[config.mk]
export PLATFORM = asap7
export DESIGN_NAME = piso_shift_tx
export DESIGN_NICKNAME = d
export VERILOG_FILES = /design/src/rtl/piso_pkg.sv /design/src/rtl/bit_period_cnt.sv /design/src/rtl/piso_shift_tx.sv
export SDC_FILE = /design/constraint.sdc
export NUM_CORES = 1
export LEC_CHECK = 0
export ABC_CLOCK_PERIOD_IN_PS = 150
export BUFFER_PORTS_ARGS = -buffer_cell BUFx4_ASAP7_75t_R
export CORE_AREA = 1 1 5.1 5.3
export CORNER = BC
export CTS_BUF_LIST = BUFx8_ASAP7_75t_R
export DETAILED_ROUTE_END_ITERATION = 12
export DIE_AREA = 0 0 6.1 6.3
export PLACE_DENSITY = 0.67
export RECOVER_POWER = 25
export SYNTH_ARGS = -nofsm -noshare
export SYNTH_HDL_FRONTEND = slang
export SYNTH_SLANG_ARGS = --single-unit
[constraint.sdc]
# times in ps, capacitances in fF
create_clock -name clk -period 150 [get_ports clk]
set_clock_uncertainty 10 [all_clocks]
set_input_delay 0 -clock clk [delete_from_list [all_inputs] [get_ports clk]]
set_output_delay 0 -clock clk [all_outputs]
set_load 3 [all_outputs]
[src/rtl/piso_pkg.sv]
// -----------------------------------------------------------------------------
// piso_pkg
// Shared definitions for the parallel-in / serial-out transmitter and its
// bit-period counter.
//   state_e : transmitter FSM states (IDLE, SHIFT)
//   max2    : larger of two integers, used to keep counter widths >= 1
// -----------------------------------------------------------------------------
package piso_pkg;

    typedef enum logic {
        IDLE  = 1'b0,
        SHIFT = 1'b1
    } state_e;

    function automatic int max2(input int a, input int b);
        return (a > b) ? a : b;
    endfunction

endpackage

[src/rtl/bit_period_cnt.sv]
// -----------------------------------------------------------------------------
// bit_period_cnt
// Counts clock cycles within one bit period (0..CLKS_PER_BIT-1) and pulses
// strobe on the last cycle of each period. A receiver can reuse it as its
// sample enable.
// Ports:
//   clk    : system clock, rising edge
//   r      : synchronous active-high reset
//   en     : count while high (frame in progress)
//   clr    : restart the period at 0 on the next cycle (word loaded)
//   strobe : en && counter at its terminal value
// -----------------------------------------------------------------------------
module bit_period_cnt
    import piso_pkg::*;
#(
    parameter int CLKS_PER_BIT = 1
) (
    input  logic clk,
    input  logic r,
    input  logic en,
    input  logic clr,
    output logic strobe
);

    localparam int CW = max2(1, $clog2(CLKS_PER_BIT));
    localparam logic [CW-1:0] TERM = CW'(CLKS_PER_BIT - 1);

    logic [CW-1:0] cnt_q;
    logic [CW-1:0] cnt_d;

    always_comb begin
        cnt_d = cnt_q;
        if (clr) begin
            cnt_d = '0;
        end else if (en) begin
            // Return to 0 at the terminal value; never count past it.
            cnt_d = (cnt_q == TERM) ? '0 : cnt_q + CW'(1);
        end
    end

    always_ff @(posedge clk) begin
        if (r) begin
            cnt_q <= '0;
        end else begin
            cnt_q <= cnt_d;
        end
    end

    assign strobe = en && (cnt_q == TERM);

endmodule

[src/rtl/piso_shift_tx.sv]
// -----------------------------------------------------------------------------
// piso_shift_tx
// Loads a WIDTH-bit word through a valid/ready handshake and shifts it out
// MSB-first, each bit held CLKS_PER_BIT cycles, with a per-bit strobe on the
// last cycle of every bit period. A load on the eof cycle chains frames with
// no gap on sout_valid.
// Ports:
//   clk        : system clock, rising edge
//   r          : synchronous active-high reset (aborts a frame)
//   din        : parallel word, captured on load_valid && load_ready
//   load_valid : producer offers din
//   load_ready : transmitter can accept (idle, or final strobe of a frame)
//   sout       : serial data, MSB first
//   sout_valid : sout carries a frame bit
//   strobe     : last cycle of each bit period
//   eof        : strobe of the final bit of the frame
//   busy       : frame in progress (same as sout_valid)
// -----------------------------------------------------------------------------
module piso_shift_tx
    import piso_pkg::*;
#(
    parameter int WIDTH        = 4,
    parameter int CLKS_PER_BIT = 1
) (
    input  logic             clk,
    input  logic             r,
    input  logic [WIDTH-1:0] din,
    input  logic             load_valid,
    output logic             load_ready,
    output logic             sout,
    output logic             sout_valid,
    output logic             strobe,
    output logic             eof,
    output logic             busy
);

    if (WIDTH < 2 || CLKS_PER_BIT < 1) begin : g_param_check
        $error("piso_shift_tx: WIDTH must be >= 2 and CLKS_PER_BIT >= 1");
    end

    localparam int BW = $clog2(WIDTH);
    localparam logic [BW-1:0] LAST_BIT = BW'(WIDTH - 1);

    state_e           state_q;
    state_e           state_d;
    logic [WIDTH-1:0] shreg_q;
    logic [WIDTH-1:0] shreg_d;
    logic [BW-1:0]    bcnt_q;
    logic [BW-1:0]    bcnt_d;
    logic             load_fire;
    logic             shifting;

    assign shifting   = (state_q == SHIFT);
    assign eof        = strobe && (bcnt_q == LAST_BIT);
    assign load_ready = !r && (!shifting || eof);
    assign load_fire  = load_valid && load_ready;

    bit_period_cnt #(
        .CLKS_PER_BIT(CLKS_PER_BIT)
    ) u_period (
        .clk    (clk),
        .r      (r),
        .en     (shifting),
        .clr    (load_fire),
        .strobe (strobe)
    );

    always_comb begin
        state_d = state_q;
        shreg_d = shreg_q;
        bcnt_d  = bcnt_q;
        case (state_q)
            IDLE: begin
                if (load_fire) begin
                    state_d = SHIFT;
                    shreg_d = din;
                    bcnt_d  = '0;
                end
            end
            SHIFT: begin
                if (strobe) begin
                    // Zero fill leaves the register clear once a frame ends,
                    // which keeps sout low while idle.
                    shreg_d = {shreg_q[WIDTH-2:0], 1'b0};
                    if (eof) begin
                        bcnt_d = '0;
                        if (load_fire) begin
                            shreg_d = din;
                        end else begin
                            state_d = IDLE;
                        end
                    end else begin
                        bcnt_d = bcnt_q + BW'(1);
                    end
                end
            end
            default: state_d = IDLE;
        endcase
    end

    always_ff @(posedge clk) begin
        if (r) begin
            state_q <= IDLE;
            shreg_q <= '0;
            bcnt_q  <= '0;
        end else begin
            state_q <= state_d;
            shreg_q <= shreg_d;
            bcnt_q  <= bcnt_d;
        end
    end

    assign sout       = shreg_q[WIDTH-1];
    assign sout_valid = shifting;
    assign busy       = shifting;

endmodule

==> key figures, run 1 <==
Status
  – Status: completed

Worst hold path
  – Hold Crit Class: in2reg
  – Hold Crit Start: din[3]

Power
  – Sequential power share: 30.2%
  – Max VDD drop: 8069 uV
  – Leak: 5.864 nW
  – Net Sw Frac: 22.51%
  – Power share of the combinational group: 23.4%
  – Internal power: 0.2073 mW
  – Power per Cell Area: 28270 nW/um^2
  – Net Switching: 0.06024 mW
  – Clock network fraction of total power: 46.4%

STA
  – Actual slew at the worst max-slew pin: 24.76 ps
  – Slew headroom: 92.26%
  – TNS Setup: 0 ps
  – Final Setup Violations: 0
  – Peak Freq: 6804 MHz
  – Final hold violations: 0
  – Worst Hold Slack: 2.357 ps
  – Minimum clock period after layout: 147.0 ps
  – Final Max Tran Viols: 0
  – RSZ-0062 raised after global routing: true
  – Crit share post-route: 97.98%

Critical path
  – Crit path capture type: primary output
  – CP Class: reg2out
  – Crit-path max FO: 5
  – WP data arrival: 137 ps
  – Worst reg2reg startpoint: busy$_SDFF_PP0_
  – Req. time, crit path: 140 ps
  – Critical path startpoint category: flip-flop
  – CP Launch Point: busy$_SDFF_PP0_

CTS
  – Longest Clk Path Bufs: 2
  – Clock latency on the worst-skew pair: 32 ps
  – Max H-tree Level: 1
  – Clock-pin slew on the worst setup and hold paths: 8 ps
  – Total CTS buffers: 3
  – CTS tree: done
  – CTS Sinks: 7
  – Clock root cell: BUFx8

Synth
  – Seq/Total Area, Yosys: 35.90%
  – Most frequent cell after synthesis: DFFHQNx1
  – Synth area leaders: DFFHQNx1 36%, AO21x1 7.7%, BUFx6f 7.7%
  – Post-synth top area cell: DFFHQNx1
  – Yosys top cell area share: 35.90%
  – Async SR Flop Fraction: 0%
  – Synthesized Nets: 52
  – Mean Syn Cell Area: 0.1264 sq um
  – Post-synth top flop: DFFHQNx1
  – Netlist cell types: 18
  – Synth cell count leaders: 7 x DFFHQNx1, 5 x AO21x1, 5 x NOR2x1
  – Mapped Cells: 45
  – YS warnings: 1
  – Flops & latches, synth: 7
  – Synthesized cell area: 5.686 sq um

GRT
  – Overall Global Routing Usage: 4.329%
  – Vias in the first global route: 505
  – Pin count of the biggest net entering global routing: 11
  – Global-route wire length before repair: 203 microns
  – Total global routing overflow: 0

Finish
  – Filler Cells Inserted: 93
  – Finished Layout Cells: 107
  – Share of layout cells above drive strength 1: 62.34%
  – Antenna Cells: 0
  – Area Growth Syn to Fin: 66.42%
  – Fin nets: 85

Route
  – M4 wire len: 12 microns
  – Vias: 491
  – DR vias/cell: 4.589
  – Final wirelength: 120 microns
  – DRT Pass-1 Iters: 2
  – Initial DRC Count: 2
  – Routed WL per cell: 1.121 microns
  – Drt drc: 0
  – DR top layer: M5
  – M2 WL: 37 microns
  – Routed wl M3: 60 microns
  – Final ANT Viol Nets: 0

Placement
  – Port bufs: 12
  – Placer Congestion: 0.4573
  – Post-DP HPWL: 79.30 microns
  – Placed cell count: 87

Floorplanning
  – Row cnt: 15
  – Full die area: 38.43 sq um
  – Die Ht: 6.300 microns
  – Initial Util: 34.67%
  – Core area: 16.40 sq um
  – I/O pin count: 13
  – Die W: 6.100 microns

Run
  – Max Cap Viol: 0
kinds of logic (layout without fill, tap and decap cells):
| logic type | after synthesis | in the layout | share of synthesized area [%] |
|---|---|---|---|
| AND/OR/NAND/NOR | 14 | 14 | 24.36 |
| flip-flops | 7 | 7 | 35.90 |
| AO/OA/AOI/OAI | 12 | 12 | 21.03 |
| XOR/XNOR | 1 | 1 | 2.821 |
| buffers and inverters | 11 | 43 | 15.90 |
worst max-delay path, cell delays in order, from the launching register on:
cell and delay [ps]:
DFFHQNx1 40, BUFx3 20, OR3x1 20, INVx1 6, BUFx4 19
per-stage QoR:
stage	worst slack (ps)	cell area, sq um	power (mW)	util (%)
floorplan	0.5539	5.686	0.1194	-
detailed placement	14.32	7.698	0.1338	46.93
global route	-0.3321	9.462	0.2735	57.69
CTS	0.7590	9.375	0.2670	57.16
finish	3.025	9.462	0.2675	57.69
global placement	15.50	7.698	0.1334	46.93
path summary, 6_finish.rpt:
path,end,slack [ps],depth (start not counted)
min reg2reg,shreg_q[0]$_SDFFE_PP0P_,46,3
min,shreg_q[3]$_SDFFE_PP0P_,2,4
max,eof,3,4
max reg2reg,shreg_q[1]$_SDFFE_PP0P_,4,5
state kept, by name, indices dropped and copies added (netlist names):
register,cells
bcnt_q,2
busy,1
shreg_q,4
cells in the final DEF, fill, tap and decap left out, types with 3 or more instances in the layout:
cell / netlist / final
DFFHQNx1: 7 / 7
OR3x1: 3 / 3
AO21x1: 5 / 5
BUFx2: 2 / 15
BUFx3: 0 / 5
INVx1: 4 / 4
BUFx8: 0 / 3
BUFx4: 0 / 12
NOR2x1: 5 / 5
layer usage:
layer / up-vias / track usage (%)
M7: - / 0
M6: 0 / 0
M5: 0 / 2.285
M4: 9 / 3.440
M3: 26 / 8.544
M2: 248 / 7.070
M1: 208 / -
area by class of cell:
cell class	count	area, sq um	share of cell area, %
sequential	7	2.041	21.57
inverter	6	0.3208	3.390
clock inverter	1	0.05832	0.6163
clock buffer	3	0.5249	5.547
tap	30	0.8748	9.245
timing repair buffer	33	2.901	30.66
multi-input combinational	27	2.741	28.97
repair_timing:
| action | 4_1_cts | 5_1_grt |
|---|---|---|
| hold buffers | 15 | 0 |
| setup buffers | 0 | 1 |
| endpoints found under the hold margin | 7 | 0 |
| endpoints found under the setup margin | 0 | 1 |
| gates resized for setup | 0 | 1 |
power groups by stage:
| stage | clock [mW] | combinational, mW | sequential [mW] |
|---|---|---|---|
| 2_1_floorplan | 0 | 0.0369 | 0.0825 |
| 3_3_place_gp | 0 | 0.0514 | 0.0821 |
| 3_5_place_dp | 0 | 0.0517 | 0.0821 |
| 4_1_cts | 0.125 | 0.0615 | 0.0806 |
| 5_1_grt | 0.128 | 0.0649 | 0.0811 |
| 6_report | 0.124 | 0.0626 | 0.0808 |
Power figures use the tool's default switching activity.
==> run 2: changes to the inputs <==
--- a/config.mk
+++ b/config.mk
@@ -7,12 +7,11 @@
 export LEC_CHECK = 0
 export ABC_CLOCK_PERIOD_IN_PS = 150
 export BUFFER_PORTS_ARGS = -buffer_cell BUFx4_ASAP7_75t_R
-export CORE_AREA = 1 1 5.1 5.3
+export CORE_UTILIZATION = 30
 export CORNER = BC
 export CTS_BUF_LIST = BUFx8_ASAP7_75t_R
 export DETAILED_ROUTE_END_ITERATION = 12
-export DIE_AREA = 0 0 6.1 6.3
-export PLACE_DENSITY = 0.67
+export PLACE_DENSITY = 0.61
 export RECOVER_POWER = 25
 export SYNTH_ARGS = -nofsm -noshare
 export SYNTH_HDL_FRONTEND = slang
==> run 2 against run 1 <==
Flip-flop and latch count did not move. Sequential share of layout area rose by 0.60 points. Final cell count down 2.8%. Core utilization down 4.7 points. Clock-buffer cell count stayed put. Non-clock buffer count is 3 lower. Routed wire length decreased by 5.8%. Via count did not move. Critical path type unchanged. Largest power group unchanged.
==> key figures, run 2 (synthesized netlist as in run 1, its figures left out) <==
GRT
  – Pin count of the biggest net entering global routing: 9 (was 11)
  – Global-route wire length before repair: 194 microns (was 203 microns)
  – Overall Global Routing Usage: 4.109% (was 4.329%)
  – Vias in the first global route: 475 (was 505)
  – Total global routing overflow: 0 (unchanged)

Power
  – Power share of the combinational group: 22.5% (was 23.4%)
  – Clock network fraction of total power: 46.5% (was 46.4%)
  – Power per Cell Area: 28250 nW/um^2 (was 28270 nW/um^2)
  – Net Switching: 0.05765 mW (was 0.06024 mW)
  – Net Sw Frac: 22.01% (was 22.51%)
  – Internal power: 0.2043 mW (was 0.2073 mW)
  – Max VDD drop: 8189 uV (was 8069 uV)
  – Leak: 5.744 nW (was 5.864 nW)
  – Sequential power share: 31.0% (was 30.2%)

CTS
  – Clock root cell: BUFx8 (unchanged)
  – Clock latency on the worst-skew pair: 32 ps (about the same)
  – CTS Sinks: 7 (unchanged)
  – Max H-tree Level: 1 (unchanged)
  – Clock-pin slew on the worst setup and hold paths: 8 ps (about the same)
  – Longest Clk Path Bufs: 2 (unchanged)
  – CTS tree: done (unchanged)
  – Total CTS buffers: 3 (unchanged)

Route
  – Final ANT Viol Nets: 0 (unchanged)
  – Vias: 491 (unchanged)
  – DRT Pass-1 Iters: 1 (was 2)
  – Initial DRC Count: 0 (was 2)
  – DR vias/cell: 4.721 (was 4.589)
  – Routed WL per cell: 1.087 microns (was 1.121 microns)
  – Final wirelength: 113 microns (was 120 microns)
  – Drt drc: 0 (unchanged)

Placement
  – DP Worst Slack: 2.222 ps (was 14.32 ps)
  – Port bufs: 12 (unchanged)
  – Post-DP HPWL: 80.80 microns (was 79.30 microns)
  – Placed cell count: 85 (was 87)
  – Placer Congestion: 0.4696 (was 0.4573)

Finish
  – Filler Cells Inserted: 85 (was 93)
  – Most frequent cells in the layout: 14 x BUFx2, 12 x BUFx4, 6 x DFFHQNx1, 5 x INVx1, 5 x AO21x1 (was 15 x BUFx2, 12 x BUFx4, 7 x DFFHQNx1)
  – Share of layout cells above drive strength 1: 62.16% (was 62.34%)
  – Antenna Cells: 0 (unchanged)
  – Top reg by flops: shreg_q (unchanged)
  – Finished Layout Cells: 104 (was 107)
  – Max reg flops: 4 (unchanged)
  – Area Growth Syn to Fin: 63.08% (was 66.42%)
  – Leading cell type in the layout, fill and taps excluded: BUFx2 (unchanged)
  – Fin nets: 82 (was 85)

Critical path
  – Reg2reg setup slack: 10 ps (was 4 ps)
  – R2R depth: 5 (unchanged)
  – Crit-path max FO: 2 (was 5)
  – CP Class: reg2out (unchanged)
  – Crit path capture type: primary output (unchanged)
  – CP Launch Point: busy$_SDFF_PP0_ (unchanged)
  – Worst flop-to-flop path endpoint: shreg_q[3]$_SDFFE_PP0P_ (was shreg_q[1]$_SDFFE_PP0P_)
  – Critical path startpoint category: flip-flop (unchanged)
  – CP endpoint: eof (unchanged)
  – Req. time, crit path: 140 ps (about the same)
  – Worst reg2reg startpoint: busy$_SDFF_PP0_ (unchanged)
  – WP data arrival: 135 ps (was 137 ps)

Floorplanning
  – Initial Util: 32.50% (was 34.67%)
  – Die Ht: 6.353 microns (was 6.300 microns)
  – Full die area: 40.36 sq um (was 38.43 sq um)
  – Die W: 6.353 microns (was 6.100 microns)
  – Core area: 17.50 sq um (was 16.40 sq um)
  – Row cnt: 15 (unchanged)
  – I/O pin count: 13 (unchanged)

STA
  – Peak Freq: 6913 MHz (was 6804 MHz)
  – Slew headroom: 92.45% (was 92.26%)
  – TNS Setup: 0 ps (unchanged)
  – RSZ-0062 raised after global routing: false (was true)
  – Final Setup Violations: 0 (unchanged)
  – Minimum clock period after layout: 144.7 ps (was 147.0 ps)
  – Actual slew at the worst max-slew pin: 24.16 ps (was 24.76 ps)
  – Final hold violations: 0 (unchanged)
  – Crit share post-route: 96.44% (was 97.98%)
  – Final Max Tran Viols: 0 (unchanged)
  – Final setup margin: 5.342 ps (was 3.025 ps)

Worst hold path
  – Hold Crit Start: din[3] (unchanged)
  – Hold path depth: 4 (unchanged)
  – Hold Crit Class: in2reg (unchanged)

Status
  – Status: completed (unchanged)

Run
  – Max Cap Viol: 0 (unchanged)
[run 2: cell count changes in the layout (fill, tap and decap cells not counted), sizes merged]
| cell | change |
|---|---|
| BUF | -3 |
[run 2: cell type report]
type                    instances  area [sq um]  area share, %
multi-input cells              27         2.799          30.19
repair buffers                 30         2.654          28.62
flip-flops and latches          7         2.056          22.17
well taps                      30        0.8748          9.434
clock buffers                   3        0.5249          5.660
inverters                       6        0.3208          3.459
clock inverters                 1       0.04374         0.4717
[run 2: per-layer routing]
layer  wire [microns]  GRT usage [%]
M2                 42          7.202
M6                  0              0
M5                  8          3.056
M4                 11          3.196
M3                 51          7.115
M7                  0              0
[run 2: worst min path at each step]
stage                         endpoint  slack (ps)
2_1_floorplan  shreg_q[0]$_SDFFE_PP0P_          -6
3_3_place_gp    bcnt_q[0]$_SDFFE_PP0P_           9
3_5_place_dp    bcnt_q[0]$_SDFFE_PP0P_           9
4_1_cts        shreg_q[0]$_SDFFE_PP0P_           2
5_1_grt        shreg_q[3]$_SDFFE_PP0P_           2
6_report       shreg_q[3]$_SDFFE_PP0P_           2
[run 2: power groups by stage]
| stage | combinational (mW) | sequential [mW] | clock [mW] |
|---|---|---|---|
| after CTS | 0.0585 | 0.0812 | 0.124 |
| after floorplan | 0.0369 | 0.0825 | 0 |
| after global placement | 0.0468 | 0.0837 | 0 |
| final | 0.0589 | 0.0811 | 0.122 |
| after detailed placement | 0.0470 | 0.0838 | 0 |
| after global routing | 0.0611 | 0.0815 | 0.126 |
[run 2: worst max-delay path, cell delays in order, from the launching register on]
cell	delay, ps
DFFHQNx2	43
BUFx3	17
OR3x1	18
INVx1	6
BUFx4	19
[run 2: metrics by stage]
step                utilization, %  hold WS [ps]  instance area, sq um  power, mW
floorplan                        -        -6.423                 5.686     0.1194
global placement             42.67         8.758                 7.465     0.1305
detailed placement           42.67         8.730                 7.465     0.1307
CTS                          52.67         1.572                 9.215     0.2635
global route                 53.00         2.335                 9.273     0.2683
finish                       53.00         1.834                 9.273     0.2619
[run 2: what timing repair did]
item                                    4_1_cts  5_1_grt
endpoints found under the setup margin        2        1
setup buffers                                 1        0
resized for setup                             1        1
hold buffers                                 14        0
endpoints found under the hold margin         7        0
